===== config.mk =====
export PLATFORM = asap7
export DESIGN_NAME = fifo_1r1w_ctrl_flat
export DESIGN_NICKNAME = d
export VERILOG_FILES = /design/src/rtl/fifo_1r1w_ctrl_if.sv /design/src/rtl/fifo_1r1w_ctrl.sv /design/src/flat_wrapper.sv
export SDC_FILE = /design/constraint.sdc
export NUM_CORES = 1
export LEC_CHECK = 0
export BUFFER_PORTS_ARGS = -buffer_cell BUFx2_ASAP7_75t_R
export CAP_MARGIN = 15
export CORE_MARGIN = 1
export CORE_UTILIZATION = 45
export CORNER = TC
export CTS_BUF_LIST = BUFx8_ASAP7_75t_R BUFx16f_ASAP7_75t_R
export DETAILED_ROUTE_END_ITERATION = 16
export PLACE_DENSITY_LB_ADDON = 0.05
export SYNTH_ARGS = -nofsm -noshare
export SYNTH_HDL_FRONTEND = slang
export SYNTH_SLANG_ARGS = --single-unit
export TNS_END_PERCENT = 30

===== constraint.sdc =====
# times in ps, capacitances in fF
create_clock -name clk -period 440 [get_ports clk]
set_input_delay 22 -clock clk [delete_from_list [all_inputs] [get_ports clk]]
set_output_delay 22 -clock clk [all_outputs]
set_load 1 [all_outputs]

===== src/rtl/fifo_1r1w_ctrl_if.sv =====
// Push/pop handshake and RAM port bundle for fifo_1r1w_ctrl.
// The slave modport is the controller's view, and the master modport is the environment's view.
interface fifo_1r1w_ctrl_if #(
  parameter int DBITS = 32,
  parameter int ABITS = 7
);
  logic             in_valid;
  logic             in_ready;
  logic [DBITS-1:0] in_data;
  logic             out_valid;
  logic             out_ready;
  logic [DBITS-1:0] out_data;
  logic [ABITS+1:0] count;
  logic [ABITS-1:0] ram_waddr;
  logic [DBITS-1:0] ram_wr;
  logic             ram_we;
  logic [ABITS-1:0] ram_raddr;
  logic             ram_re;
  logic [DBITS-1:0] ram_rd;

  modport slave (
    input  in_valid, in_data, out_ready, ram_rd,
    output in_ready, out_valid, out_data, count,
           ram_waddr, ram_wr, ram_we, ram_raddr, ram_re
  );

  modport master (
    output in_valid, in_data, out_ready, ram_rd,
    input  in_ready, out_valid, out_data, count,
           ram_waddr, ram_wr, ram_we, ram_raddr, ram_re
  );
endinterface


===== src/rtl/fifo_1r1w_ctrl.sv =====
// FIFO controller over an external 1R1W RAM with registered read.
// A 2-entry head/skid stage hides the read latency, so the FIFO sustains 1 push and 1 pop per cycle.
module fifo_1r1w_ctrl #(
  parameter int DBITS = 32,
  parameter int ABITS = 7
) (
  input logic              clk,
  input logic              rst,
  fifo_1r1w_ctrl_if.slave  bus
);
  localparam logic [ABITS:0] FULL = {1'b1, {ABITS{1'b0}}};

  logic [ABITS-1:0] wptr, rptr;
  logic [ABITS:0]   ram_cnt;
  logic             rd_pend;
  logic [1:0]       os_cnt, os_left;
  logic [2:0]       os_sum;
  logic [DBITS-1:0] head, skid, head_nxt, skid_nxt;
  logic             pop;

  assign pop          = bus.out_valid & bus.out_ready;
  assign bus.in_ready = rst & (ram_cnt != FULL);
  assign bus.ram_we   = bus.in_valid & bus.in_ready;

  // Output-stage occupancy after this cycle's pop and return. A read is issued only if its data will have a slot.
  assign os_left     = os_cnt - {1'b0, pop};
  assign os_sum      = {1'b0, os_left} + {2'b0, rd_pend};
  assign bus.ram_re  = rst & (ram_cnt != '0) & (os_sum < 3'd2);

  assign bus.ram_waddr = wptr;
  assign bus.ram_wr    = bus.in_data;
  assign bus.ram_raddr = rptr;
  assign bus.out_valid = (os_cnt != 2'd0);
  assign bus.out_data  = head;
  assign bus.count     = {1'b0, ram_cnt} + (ABITS+2)'(rd_pend) + (ABITS+2)'(os_cnt);

  always_ff @(posedge clk) begin
    if (!rst) begin
      wptr    <= '0;
      rptr    <= '0;
      ram_cnt <= '0;
      rd_pend <= 1'b0;
      os_cnt  <= '0;
    end else begin
      if (bus.ram_we) wptr <= wptr + 1'b1;
      if (bus.ram_re) rptr <= rptr + 1'b1;
      ram_cnt <= ram_cnt + (ABITS+1)'(bus.ram_we) - (ABITS+1)'(bus.ram_re);
      rd_pend <= bus.ram_re;
      os_cnt  <= os_sum[1:0];
    end
  end

  // Pop shifts skid into head first, and returning data then lands in the first free slot.
  always_comb begin
    head_nxt = pop ? skid : head;
    skid_nxt = skid;
    if (rd_pend) begin
      if (os_left == 2'd0) head_nxt = bus.ram_rd;
      else                 skid_nxt = bus.ram_rd;
    end
  end

  always_ff @(posedge clk) begin
    head <= head_nxt;
    skid <= skid_nxt;
  end

  assert property (@(posedge clk) disable iff (!rst) os_sum <= 3'd2);
endmodule


===== src/flat_wrapper.sv =====
// flat-port wrapper written by rule: the top's interface ports become plain ports
module fifo_1r1w_ctrl_flat 
#(
  parameter int DBITS = 32,
  parameter int ABITS = 7
)
  (clk, rst, bus_in_valid, bus_in_data, bus_out_ready, bus_ram_rd, bus_in_ready, bus_out_valid, bus_out_data, bus_count, bus_ram_waddr, bus_ram_wr, bus_ram_we, bus_ram_raddr, bus_ram_re);
  fifo_1r1w_ctrl_if #(.DBITS(DBITS), .ABITS(ABITS)) bus_i ();
  input logic clk;
  input logic rst;
  input wire logic [$bits(bus_i.in_valid)-1:0] bus_in_valid;
  input wire logic [$bits(bus_i.in_data)-1:0] bus_in_data;
  input wire logic [$bits(bus_i.out_ready)-1:0] bus_out_ready;
  input wire logic [$bits(bus_i.ram_rd)-1:0] bus_ram_rd;
  output wire logic [$bits(bus_i.in_ready)-1:0] bus_in_ready;
  output wire logic [$bits(bus_i.out_valid)-1:0] bus_out_valid;
  output wire logic [$bits(bus_i.out_data)-1:0] bus_out_data;
  output wire logic [$bits(bus_i.count)-1:0] bus_count;
  output wire logic [$bits(bus_i.ram_waddr)-1:0] bus_ram_waddr;
  output wire logic [$bits(bus_i.ram_wr)-1:0] bus_ram_wr;
  output wire logic [$bits(bus_i.ram_we)-1:0] bus_ram_we;
  output wire logic [$bits(bus_i.ram_raddr)-1:0] bus_ram_raddr;
  output wire logic [$bits(bus_i.ram_re)-1:0] bus_ram_re;
  assign bus_i.in_valid = bus_in_valid;
  assign bus_i.in_data = bus_in_data;
  assign bus_i.out_ready = bus_out_ready;
  assign bus_i.ram_rd = bus_ram_rd;
  assign bus_in_ready = bus_i.in_ready;
  assign bus_out_valid = bus_i.out_valid;
  assign bus_out_data = bus_i.out_data;
  assign bus_count = bus_i.count;
  assign bus_ram_waddr = bus_i.ram_waddr;
  assign bus_ram_wr = bus_i.ram_wr;
  assign bus_ram_we = bus_i.ram_we;
  assign bus_ram_raddr = bus_i.ram_raddr;
  assign bus_ram_re = bus_i.ram_re;
  fifo_1r1w_ctrl #(.DBITS(DBITS), .ABITS(ABITS)) u_core (.clk(clk), .rst(rst), .bus(bus_i));
endmodule

**Yosys cells after proc, flatten, opt, wreduce, memory -nomap -nowiden**

Index checks and enable logic that the tools add are counted.

- Memory bits (writable): 0
- Output and inout port bits: 91
- Memories kept: 0
- Flip-flop bits (word level): 89
- Latch bits: 0
- Memory bits (read-only): 0
- Word-level logic and storage cells: 30

- Reduce and logical (&&, ||, !) cells: 4
- Magnitude comparators: 1
- $add $sub $neg: 8
- Multiplexer cells: 3
- Shift-type cells: 0
- Bitwise gates (word level): 6
- $mul: 0
- Eq/ne operators: 1
- Divide/modulo/power cells: 0

Operators by type and width:

| operator | number |
|---|---|
| two-way mux 32 bit | 3 |
| adder 7 x 1 -> 7 bit, second input constant | 2 |
| adder 8 x 1 -> 9 bit | 1 |
| adder 9 x 2 -> 9 bit | 1 |
| adder 8 x 1 -> 8 bit | 1 |
| inequality test 8 bit, second input constant | 1 |
| nonzero test 8 bit | 1 |
| subtractor 8 x 1 -> 8 bit | 1 |
| AND 1 bit | 5 |
| adder 2 x 1 -> 3 bit | 1 |
| < comparator 3 x 2 -> 1 bit, second input constant | 1 |
| logical NOT 2 bit | 1 |
| AND reduction 2 bit | 1 |
| nonzero test 2 bit | 1 |
| subtractor 2 x 1 -> 2 bit | 1 |
| NOT 1 bit | 1 |

**Logic depth before layout (Yosys ltp)**

Gate-level depths: netlist of the first run.

- Depth in word-level cells: 7
- Gate-level depth with buffers: 12

**Worst setup path before layout of the first run**

OpenSTA, ideal clock, no wires.

- Path kind: reg-to-reg
- Start: register u_core.ram_cnt[1]
- End: register u_core.ram_cnt[4]
- Setup time: 17.2 ps
- Path slack: 40.8 ps
- Period minus slack after synthesis: 399.2 ps
- Cell stages (with the launch flop): 12
- Data arrival time: 382.0 ps
- Cells stage by stage: DFFHQNx1 AND4x1 AOI221x1 NAND2x2 INVx6 XNOR2x2 NOR2x1 FAx1 NOR2x1 AO32x1 XNOR2x2 AND2x2

- Elaborated cells between the ends (all ways): 8

RTL lines:

| item | RTL line | source |
|---|---|---|
| start, declared | fifo_1r1w_ctrl.sv:14 | `logic [ABITS:0] ram_cnt;` |
| start signal, assigned | fifo_1r1w_ctrl.sv:47 | `ram_cnt <= ram_cnt + (ABITS+1)'(bus.ram_we) - (ABITS+1)'(bus.ram_re);` |
| nonzero test 8 bit | fifo_1r1w_ctrl.sv:28 | `assign bus.ram_re = rst & (ram_cnt != '0) & (os_sum < 3'd2);` |
| AND 1 bit (2 in a row) | fifo_1r1w_ctrl.sv:28 |  |
| net bus_ram_re | flat_wrapper.sv:23 | `output wire logic [$bits(bus_i.ram_re)-1:0] bus_ram_re;` |
| subtractor 8 x 1 -> 8 bit | fifo_1r1w_ctrl.sv:47 |  |

The timed path passes the listed nets, and every way through them passes these cells.
A chain may end at the register's enable or synchronous reset.

**Worst setup path after layout of the first run**

- Start: register u_core.os_cnt[0]
- End: register u_core.ram_cnt[4]

- Cells in the longest elaborated chain, start to end: 7

Ends and longest elaborated chain:

| item | RTL line | source |
|---|---|---|
| start, declared | fifo_1r1w_ctrl.sv:16 | `logic [1:0] os_cnt, os_left;` |
| start signal, assigned | fifo_1r1w_ctrl.sv:49 | `os_cnt <= os_sum[1:0];` |
| nonzero test 2 bit | fifo_1r1w_ctrl.sv:33 | `assign bus.out_valid = (os_cnt != 2'd0);` |
| AND 1 bit | fifo_1r1w_ctrl.sv:21 | `assign pop = bus.out_valid & bus.out_ready;` |
| subtractor 2 x 1 -> 2 bit (*) | fifo_1r1w_ctrl.sv:26 | `assign os_left = os_cnt - {1'b0, pop};` |
| adder 2 x 1 -> 3 bit (*) | fifo_1r1w_ctrl.sv:27 | `assign os_sum = {1'b0, os_left} + {2'b0, rd_pend};` |
| < comparator 3 x 2 -> 1 bit (*) | fifo_1r1w_ctrl.sv:28 |  |
| AND 1 bit (*) | fifo_1r1w_ctrl.sv:28 |  |
| subtractor 8 x 1 -> 8 bit (*) | fifo_1r1w_ctrl.sv:47 |  |

Mark *: on every way between the ends. The rest lies on a longest branch, timed or not.

==> results of run 1 <==
per-stage QoR:
step                power [mW]  cell area [um^2]  utilization, %  setup slack [ps]
floorplan                0.968              65.0               -              40.8
global placement          1.07              70.9            49.8              35.0
detailed placement        1.08              70.9            49.8              33.9
CTS                       1.26              75.6            53.1              32.8
global route              1.30              75.6            53.1              16.1
finish                    1.25              75.6            53.1              37.4
per-layer routing:
layer / vias up / global-route usage [%] / wire length (um)
M7: - / 0 / 0
M2: 2384 / 17.1 / 479
M4: 112 / 2.95 / 114
M6: 0 / 0.330 / 3
M3: 182 / 15.2 / 568
M1: 1811 / - / -
M5: 16 / 3.71 / 75
cell type report:
class	instances	area (um^2)	area share, %
Multi-Input combinational cell	290	31.0	41.0
Sequential cell	89	26.0	34.3
Timing Repair Buffer	142	10.8	14.2
Inverter	65	2.92	3.86
Tap cell	88	2.57	3.39
Clock buffer	12	2.25	2.97
Clock inverter	3	0.160	0.212
cell families after synthesis:
family	after synthesis
AND/OR/NAND/NOR	149
buffers and inverters	131
XOR/XNOR	19
adder cells (fa/ha/maj)	3
AO/OA/AOI/OAI	119
flip-flops	89
flip-flops by register name, summed over array words and instances, names as in the netlist:
| signal | flops |
|---|---|
| u_core.ram_cnt | 8 |
| u_core.os_cnt | 2 |
| u_core.skid | 32 |
| u_core.bus.ram_raddr | 7 |
| u_core.rd_pend | 1 |
| u_core.bus.ram_waddr | 7 |
| u_core.bus.out_data | 32 |
Yosys cell counts:
master / n / area, um^2
AND2x2: 16 / 1.40
AND3x1: 47 / 4.11
AND4x1: 6 / 0.612
AND5x1: 1 / 0.117
AO21x1: 69 / 6.04
AO31x2: 1 / 0.233
AO32x1: 1 / 0.117
AOI211x1: 32 / 5.60
AOI21x1: 2 / 0.233
AOI221x1: 1 / 0.204
AOI22x1: 1 / 0.146
BUFx2: 59 / 4.30
BUFx3: 2 / 0.175
BUFx4f: 2 / 0.233
BUFx6f: 3 / 0.437
DFFHQNx1: 89 / 26.0
FAx1: 3 / 0.612
INVx1: 64 / 2.80
INVx6: 1 / 0.117
NAND2x1: 14 / 1.22
NAND2x2: 1 / 0.146
NOR2x1: 42 / 3.67
NOR3x1: 1 / 0.160
OA21x2: 4 / 0.408
OAI21x1: 8 / 0.933
OR2x2: 5 / 0.437
OR3x1: 11 / 0.962
OR4x1: 1 / 0.102
OR5x1: 3 / 0.350
OR5x2: 1 / 0.131
XNOR2x1: 2 / 0.350
XNOR2x2: 13 / 2.08
XOR2x2: 4 / 0.642
power by group through the flow:
stage	Combinational [mW]	Sequential, mW	Clock, mW
after floorplan	0.457	0.510	0
after global placement	0.553	0.519	0
after detailed placement	0.554	0.521	0
after CTS	0.563	0.512	0.186
after global routing	0.592	0.518	0.193
final	0.557	0.511	0.183
worst max path at each step:
stage,endpoint,slack [ps],cells past startpoint,startpoint
floorplan,u_core.ram_cnt[4],41,11,u_core.ram_cnt[1]
global placement,u_core.ram_cnt[4],35,11,u_core.ram_cnt[3]
detailed placement,u_core.ram_cnt[4],34,11,u_core.ram_cnt[3]
CTS,bus_count[7],33,8,u_core.rd_pend
global route,bus_count[7],16,8,u_core.rd_pend
finish,u_core.ram_cnt[4],37,11,u_core.os_cnt[0]
critical path, cell delays in order, from the launching register on:
cell and delay, ps:
DFFHQNx1 75, AND2x2 30, AOI221x1 31, NAND2x2 35, INVx6 15, XNOR2x2 35, NOR2x1 14, FAx1 49
NOR2x1 20, AO32x1 36, XNOR2x2 29, AND2x2 19
==> results.md, run 1 <==
* Status: complete, no violations
* Fin crit period at 403 ps
* Max-cap violation count at 0
* Core ar. at between 100 and 150 um^2
* Hold EP: u_core.skid[30]
* Post-synthesis simple-gate area fraction at 20.6%
* Die height at 14.0 um
* XOR/XNOR Fraction of Synth Area at 4.73%
* Die Footprint at 197 um^2
* Slew @ Worst Pin at 111 ps
* Gr ovfl total at 0
* CTS Buf Count at 9
* Non-filler cells, final at 689
* Initial core utilization at 45.7%
* Sequential share of the synthesized area at 39.9%
* Port Buffer Count at 94
* PwrDens at approximately 17000 nW/um^2
* Synth Cell Area at 65.0 um^2
* Worst hold path stage count at 3
* Switching part of the total at 33.5%
* Final nets at 668
* Gr usage total at 7.98%
* Placement Rows at between 40 and 50
* Worst setup path class: reg2reg
* Required @ worst endpoint at 482 ps
* RSZ-0062 raised after global routing: no
* Syn nets at 581
* H-Tree Depth at 3
* Average wire per standard cell at 1.80 um
* Most frequent cells in the layout: 126 x BUFx2, 89 x DFFHQNx1, 69 x AO21x1
* Final worst-path cycle share at 91.5%
* Share of cells above drive strength 1 at 33.4%
* Routed WL at 1240 um
* First-pass DRT Iterations at 4
* Pins Over Slew Limit at 0
* Setup Viol. Count Final at 0
* Final ANT Viol Nets at 0
* Placed insts at 642
* Largest family of logic cells by synthesized area: compound AO/OA/AOI/OAI gates
* Ys Warns at 1
* Die W at 14.0 um
* Most common cell after layout, fill and taps aside: BUFx2
* Gates resized, CTS repair at 0
* RR Endpoint: u_core.ram_cnt[4]
* Comb power frac at 44.5%
* Compound-Gate Fraction of Synth Area at 21.4%
* HP Class: in2reg
* Setup bufs post-CTS at 0
* Int Power at 0.832 mW
* Hold path startpoint: bus_ram_rd[30]
* Boundary Pins at 159
* Synth Register Bits at 89
* Clock power frac at 14.6%
* Inserted Diodes at 0
* Clock sinks at 89
* RePlAce Congestion at approximately 0.53
* RR Startpoint: u_core.os_cnt[0]
* Post-DP HPWL at 856 um
* CP startpoint kind: register
* Max clock buf depth at 2
* Pleak at 61.3 nW
* CTS hold repair buffers at 32
* Max Clock Skew at 3.05 ps
* Reg clk slew, reported paths at approximately 17 ps
* First DRT Iteration DRCs at 52
* Final Hold Vio Count at 0
* Largest net degree at the start of global routing at between 40 and 50
* Syn Area/Cell at about 0.13 um^2
* CTS tree: built
* Flop pwr share at 40.9%
* Area grow syn2layout at 16.3%
* Achievable Freq at 2480 MHz
* Adder-cell share of the synthesized area at less than 1%
* Crit path max fanout at 7
* Vias in the first global route at 4461
* Post-synth cell types at 33
* Slew headroom at 65.2%
* Cells after Synth at 510
* Worst vdd ir at 3.30 mV
* Vias per inst at 6.54
* Via count at 4505
* Final hold slack at 6.73 ps
* Global-route wire length before repair at approximately 2000 um
* Fillers at 757
* Critical Path AT at 444 ps
* R2R cell count at 11
* Setup TNS at 0 ps
* Net Switching at 0.419 mW
* Root buf cell: BUFx8
* DRC at 0
* Worst Setup End Kind: register
* Clock Latency Late Sink at 54 ps
* Reg-to-reg slack, setup at 37 ps
Note: power is estimated with default switching activity, not from simulation.
==> inputs of run 2 (changes only) <==
CORE_UTILIZATION = 30   (was 45)
==> run 2 against run 1 <==
Against the previous run:
- power fell by 0.40%
- critical endpoint is now bus_count[7]
- critical path depth fell by 3
- non-clock buffer count rose by 2
- clock-buffer cell count fell by 1
- sequential share of layout area fell by 0.23 points
- hold slack got worse by 2.7 ps
- first-iteration DRC count rose by 27%
- final area rose by 0.67%
- final cell count rose by 3.2%
==> results.md, run 2 (synthesis gave the netlist of run 1 again) <==
* Share of cells above drive strength 1 at 33.7% (was 33.4%)
* First DRT Iteration DRCs at 66 (was 52)
* Final Hold Vio Count at 0 (unchanged)
* Setup Viol. Count Final at 0 (unchanged)
* RePlAce Congestion at 0.524 (was 0.531)
* CP max-delay cell: DFFHQNx1 (unchanged)
* Final worst-path cycle share at 92.5% (was 91.5%)
* Most frequent cells in the layout: 126 x BUFx2, 89 x DFFHQNx1, 69 x AO21x1 (unchanged)
* Pins Over Slew Limit at 0 (unchanged)
* Worst Setup End Kind: output port (was register)
* Flop pwr share at 40.9% (about the same)
* Gr ovfl total at 0 (unchanged)
* Crit path max fanout at 6 (was 7)
* Reg clk slew, reported paths at 16 ps (was 17 ps)
* Slew headroom at 63.7% (was 65.2%)
* Power Total at 1.25 mW (about the same)
* DRC at 0 (unchanged)
* CTS tree: built (unchanged)
* Clock Latency Late Sink at 55 ps (was 54 ps)
* Boundary Pins at 159 (unchanged)
* Slew @ Worst Pin at 116 ps (was 111 ps)
* Required @ worst endpoint at 418 ps (was 482 ps)
* CP startpoint kind: register (unchanged)
* Root buf cell: BUFx8 (unchanged)
* Global-route wire length before repair at 2150 um (was 2030 um)
* Via count at 4449 (was 4505)
* Average wire per standard cell at 1.91 um (was 1.80 um)
* H-Tree Depth at 3 (unchanged)
* Most common cell after layout, fill and taps aside: BUFx2 (unchanged)
* Top Family by Delay on Critical Path: adder cells (was simple AND/OR/NAND/NOR gates)
* Fin crit period at 407 ps (was 403 ps)
* Max-cap violation count at 0 (unchanged)
* Final hold slack at 4.07 ps (was 6.73 ps)
* Clock power frac at 14.1% (was 14.6%)
* DR WL M4 at 119 um (was 114 um)
* Max clock buf depth at 2 (unchanged)
* Setup bufs post-CTS at 0 (unchanged)
* Worst vdd ir at 3.12 mV (was 3.30 mV)
* M3 wire len at 625 um (was 568 um)
* Core ar. at 214 um^2 (was 142 um^2)
* Net Switching at 0.422 mW (was 0.419 mW)
* Gr usage total at 6.01% (was 7.98%)
* RSZ-0062 raised after global routing: no (unchanged)
* Switching part of the total at 33.8% (was 33.5%)
* Port Buffer Count at 94 (unchanged)
* Post-DP HPWL at 935 um (was 856 um)
* Comb power frac at 45.0% (was 44.5%)
* Worst path buffer plus inverter count at 3 (was 1)
* Max Clock Skew at 2.95 ps (was 3.05 ps)
* Routed M2 length at 557 um (was 479 um)
* Routed WL at 1360 um (was 1240 um)
* Initial core utilization at 30.4% (was 45.7%)
* HP Class: in2reg (unchanged)
* Area grow syn2layout at 17.1% (was 16.3%)
* First-pass DRT Iterations at 3 (was 4)
* Final ANT Viol Nets at 0 (unchanged)
* Pleak at 61.1 nW (was 61.3 nW)
* CTS Buf Count at 9 (unchanged)
* Die height at 16.7 um (was 14.0 um)
* Final nets at 670 (was 668)
* Critical Path AT at 385 ps (was 444 ps)
* Clock sinks at 89 (unchanged)
* Die Footprint at 280 um^2 (was 197 um^2)
* Worst path cell trace: INVx1 -> FAx1 -> INVx1 -> FAx1 -> OR3x1 -> OR2x2 -> XNOR2x2 -> BUFx2 (was AND2x2 -> AOI221x1 -> NAND2x2 -> INVx6 -> XNOR2x2 -> NOR2x1 -> FAx1 -> NOR2x1 -> AO32x1 -> XNOR2x2 -> AND2x2)
* Placement Rows at 54 (was 44)
* Vias per inst at 6.26 (was 6.54)
* Largest net degree at the start of global routing at 37 (was 46)
* Vias in the first global route at 4380 (was 4461)
* Die W at 16.7 um (was 14.0 um)
* Setup TNS at 0 ps (unchanged)
* Crit-path max cell delay at 77 ps (was 75 ps)
* Int Power at 0.824 mW (was 0.832 mW)
* Achievable Freq at 2460 MHz (was 2480 MHz)
* PwrDens at 16400 nW/um^2 (was 16500 nW/um^2)
* Inserted Diodes at 0 (unchanged)
* Worst setup path class: reg2out (was reg2reg)
* Status: complete, no violations (unchanged)
[run 2: cell types whose count changed in the layout (fill, tap and decap cells not counted), sizes merged]
cell	change
BUF	+1
INV	+1
[run 2: final timing paths]
check                                             start                 endpoint  slack (ps)  cells after the start
worst min register to register  u_core.bus.ram_raddr[4]  u_core.bus.ram_raddr[5]          67                      2
worst min-delay path                                rst         u_core.os_cnt[1]           4                      2
worst max-delay path                     u_core.rd_pend             bus_count[7]          33                      8
worst max register to register         u_core.os_cnt[0]        u_core.ram_cnt[4]          35                     11
[run 2: layer usage]
| metal | track usage, % | vias to the layer above | share of wire, % |
|---|---|---|---|
| M5 | 1.72 | 24 | 4.0 |
| M3 | 11.3 | 207 | 46 |
| M1 | - | 1814 | - |
| M4 | 2.76 | 91 | 8.8 |
| M2 | 13.5 | 2313 | 41 |
| M7 | 0 | - | 0 |
| M6 | 0.291 | 0 | 0.15 |
[run 2: per-stage QoR]
step | instance area, um^2 | util [%] | worst slack [ps] | instances
global route | 76.1 | 35.6 | 14.0 | 711
detailed placement | 71.5 | 33.4 | 34.8 | 664
global placement | 71.5 | 33.4 | 34.3 | 664
CTS | 76.1 | 35.6 | 28.5 | 711
finish | 76.1 | 35.6 | 32.9 | 711
floorplan | 65.0 | - | 40.8 | 510
[run 2: power groups by stage]
stage / clock [mW] / sequential [mW] / combinational (mW)
floorplan: 0 / 0.510 / 0.457
global placement: 0 / 0.519 / 0.563
detailed placement: 0 / 0.520 / 0.562
CTS: 0.181 / 0.511 / 0.571
global route: 0.187 / 0.517 / 0.598
finish: 0.176 / 0.510 / 0.561
[run 2: final cells by class]
class	count	area, um^2
Fill cell	1052	138
Multi-Input combinational cell	290	31.0
Clock inverter	4	0.204
Timing Repair Buffer	144	10.8
Sequential cell	89	26.0
Inverter	65	2.92
Clock buffer	11	2.07
Tap cell	108	3.15
[run 2: what timing repair did]
item,4_1_cts,5_1_grt
hold endpoints to repair,63,0
hold buffers,32,0
gates resized for setup,0,0
==> inputs of run 3 (changes only) <==
BUFFER_PORTS_ARGS = -buffer_cell BUFx4_ASAP7_75t_R   (was -buffer_cell BUFx2_ASAP7_75t_R)
==> run 3 against run 2 <==
Against the previous run:
- first-iteration DRC count increased by 41%
- register-to-register slack is essentially flat
- final area grew 3.8%
- via count is 0.16% lower
- maximum frequency rose by 0.15%
- clock power rose by 8%
- non-clock buffer count fell by 2
- die area unchanged
- clock skew grew 0.73 ps
- combinational power grew 7.1%
- critical endpoint is now u_core.ram_cnt[4]
- largest cell class unchanged
- largest power group unchanged
==> results.md, run 3 (synthesis gave the netlist of run 1 again) <==
* Post-DP HPWL at 932 um (was 935 um)
* Max clock buf depth at 2 (unchanged)
* Setup Viol. Count Final at 0 (unchanged)
* Clock Latency Late Sink at 55 ps (about the same)
* Worst vdd ir at 2.97 mV (was 3.12 mV)
* Root buf cell: BUFx8 (unchanged)
* Core ar. at 214 um^2 (unchanged)
* Area grow syn2layout at 21.5% (was 17.1%)
* PwrDens at 16500 nW/um^2 (was 16400 nW/um^2)
* Initial core utilization at 30.4% (unchanged)
* Pleak at 67.0 nW (was 61.1 nW)
* Top Family by Delay on Critical Path: simple AND/OR/NAND/NOR gates (was adder cells)
* Net Switching at 0.427 mW (was 0.422 mW)
* Placed insts at 662 (was 664)
* RSZ-0062 raised after global routing: no (unchanged)
* M3 wire len at 619 um (was 625 um)
* DRC at 0 (unchanged)
* RR Startpoint: u_core.ram_cnt[3] (was u_core.os_cnt[0])
* Worst path cell trace: AND4x1 -> AOI221x1 -> NAND2x2 -> INVx6 -> XNOR2x2 -> NOR2x1 -> FAx1 -> NOR2x1 -> AO32x1 -> XNOR2x2 -> AND2x2 (was INVx1 -> FAx1 -> INVx1 -> FAx1 -> OR3x1 -> OR2x2 -> XNOR2x2 -> BUFx2)
* Routed WL at 1360 um (about the same)
* Int Power at 0.874 mW (was 0.824 mW)
* Slew headroom at 64.5% (was 63.7%)
* RePlAce Congestion at 0.522 (was 0.524)
* CTS Buf Count at 9 (unchanged)
* First DRT Iteration DRCs at 93 (was 66)
* First-pass DRT Iterations at 3 (unchanged)
* Reg clk slew, reported paths at 19 ps (was 16 ps)
* Reg-to-reg slack, setup at 34 ps (was 35 ps)
* Non-filler cells, final at 710 (was 711)
* Vias per inst at 6.26 (about the same)
* Gr ovfl total at 0 (unchanged)
* DR WL M4 at 98 um (was 119 um)
* R2R cell count at 11 (unchanged)
* Max Clock Skew at 3.68 ps (was 2.95 ps)
* Critical Path AT at 451 ps (was 385 ps)
* WP depth at 11 (was 8)
* Clock sinks at 89 (unchanged)
* Status: complete, no violations (unchanged)
* H-Tree Depth at 3 (unchanged)
* Global-route wire length before repair at 2200 um (was 2150 um)
* CTS tree: built (unchanged)
* Die height at 16.7 um (unchanged)
* Average wire per standard cell at 1.92 um (was 1.91 um)
* Final ANT Viol Nets at 0 (unchanged)
* Most frequent cells in the layout: 94 x BUFx4, 89 x DFFHQNx1, 69 x AO21x1 (was 126 x BUFx2, 89 x DFFHQNx1, 69 x AO21x1)
* Switching part of the total at 32.8% (was 33.8%)
* Clock power frac at 14.6% (was 14.1%)
* Placement Rows at 54 (unchanged)
* Final Hold Vio Count at 0 (unchanged)
* Boundary Pins at 159 (unchanged)
* Flop pwr share at 39.2% (was 40.9%)
* Crit path max fanout at 7 (was 6)
* Setup TNS at 0 ps (unchanged)
* CP max-delay cell: DFFHQNx1 (unchanged)
* RR Endpoint: u_core.ram_cnt[4] (unchanged)
* Largest net degree at the start of global routing at 64 (was 37)
* Worst setup path class: reg2reg (was reg2out)
* Worst path buffer plus inverter count at 1 (was 3)
* Max-cap violation count at 0 (unchanged)
* Fin crit period at 406 ps (was 407 ps)
* Required @ worst endpoint at 484 ps (was 418 ps)
* Comb power frac at 46.2% (was 45.0%)
* Share of cells above drive strength 1 at 33.6% (was 33.7%)
* CP startpoint kind: register (unchanged)
* Via count at 4442 (was 4449)
* Final nets at 668 (was 670)
* Die W at 16.7 um (unchanged)
* HP Class: in2reg (unchanged)
* Port Buffer Count at 94 (unchanged)
* Pins Over Slew Limit at 0 (unchanged)
* Most common cell after layout, fill and taps aside: BUFx4 (was BUFx2)
* Vias in the first global route at 4537 (was 4380)
* Inserted Diodes at 0 (unchanged)
* Die Footprint at 280 um^2 (unchanged)
* Gr usage total at 6.06% (was 6.01%)
* Worst Setup End Kind: register (was output port)
* Routed M2 length at 582 um (was 557 um)
* CP startpoint: u_core.ram_cnt[3] (was u_core.rd_pend)
* Setup crit end: u_core.ram_cnt[4] (was bus_count[7])
* Slew @ Worst Pin at 113 ps (was 116 ps)
* Max layer used: M6 (unchanged)
* Crit-path max cell delay at 69 ps (was 77 ps)
* Final worst-path cycle share at 92.4% (was 92.5%)
* Achievable Freq at 2460 MHz (about the same)
-- run 3: worst min path at each step --
stage | cells after the start | startpoint | end
final | 2 | rst | u_core.bus.ram_waddr[0]
after global routing | 3 | bus_ram_rd[17] | u_core.bus.out_data[17]
after CTS | 3 | bus_ram_rd[19] | u_core.bus.out_data[19]
after detailed placement | 0 | bus_in_data[6] | bus_ram_wr[6]
after global placement | 0 | bus_in_data[6] | bus_ram_wr[6]
after floorplan | 1 | bus_ram_rd[0] | u_core.bus.out_data[0]
-- run 3: repair_timing --
item / CTS / global route
setup buffers: 0 / 0
hold buffers: 32 / 0
resized for setup: 0 / 0
endpoints found under the hold margin: 63 / 0
-- run 3: worst register-to-register path, stage delays in order (launching register included) --
cell and delay (ps):
DFFHQNx1 69, AND4x1 41, AOI221x1 31, NAND2x2 36, INVx6 16, XNOR2x2 36, NOR2x1 15, FAx1 50
NOR2x1 20, AO32x1 35, XNOR2x2 29, AND2x2 19
-- run 3: power by group through the flow --
stage               clock network (mW)  logic [mW]  registers (mW)
finish                           0.190       0.601           0.511
floorplan                            0       0.457           0.510
global route                     0.201       0.638           0.518
detailed placement                   0       0.602           0.522
global placement                     0       0.603           0.520
CTS                              0.194       0.611           0.512
-- run 3: metal layers --
layer,vias up,GRT usage (%)
M1,1812,-
M2,2327,13.5
M3,188,11.6
M4,91,2.40
M5,24,2.01
M6,0,0.291
M7,-,0
-- run 3: area by class of cell --
cell class | count | area, um^2
sequential | 89 | 26.0
tap | 108 | 3.15
multi-input combinational | 290 | 31.0
inverter | 65 | 2.92
clock inverter | 5 | 0.292
timing repair buffer | 142 | 13.4
fill | 1051 | 135
clock buffer | 11 | 2.22
-- run 3: stage by stage --
| stage | util, % | setup WS, ps | hold WS, ps | power, mW | cell area [um^2] |
|---|---|---|---|---|---|
| 3_3_place_gp | 34.6 | 33.4 | 44.0 | 1.12 | 74.2 |
| 3_5_place_dp | 34.6 | 31.3 | 44.0 | 1.12 | 74.2 |
| 6_report | 36.9 | 33.5 | 8.95 | 1.30 | 79.0 |
| 4_1_cts | 36.9 | 33.9 | 10.2 | 1.32 | 79.0 |
| 5_1_grt | 36.9 | 16.7 | 9.59 | 1.36 | 79.0 |
| 2_1_floorplan | - | 40.8 | 30.2 | 0.968 | 65.0 |
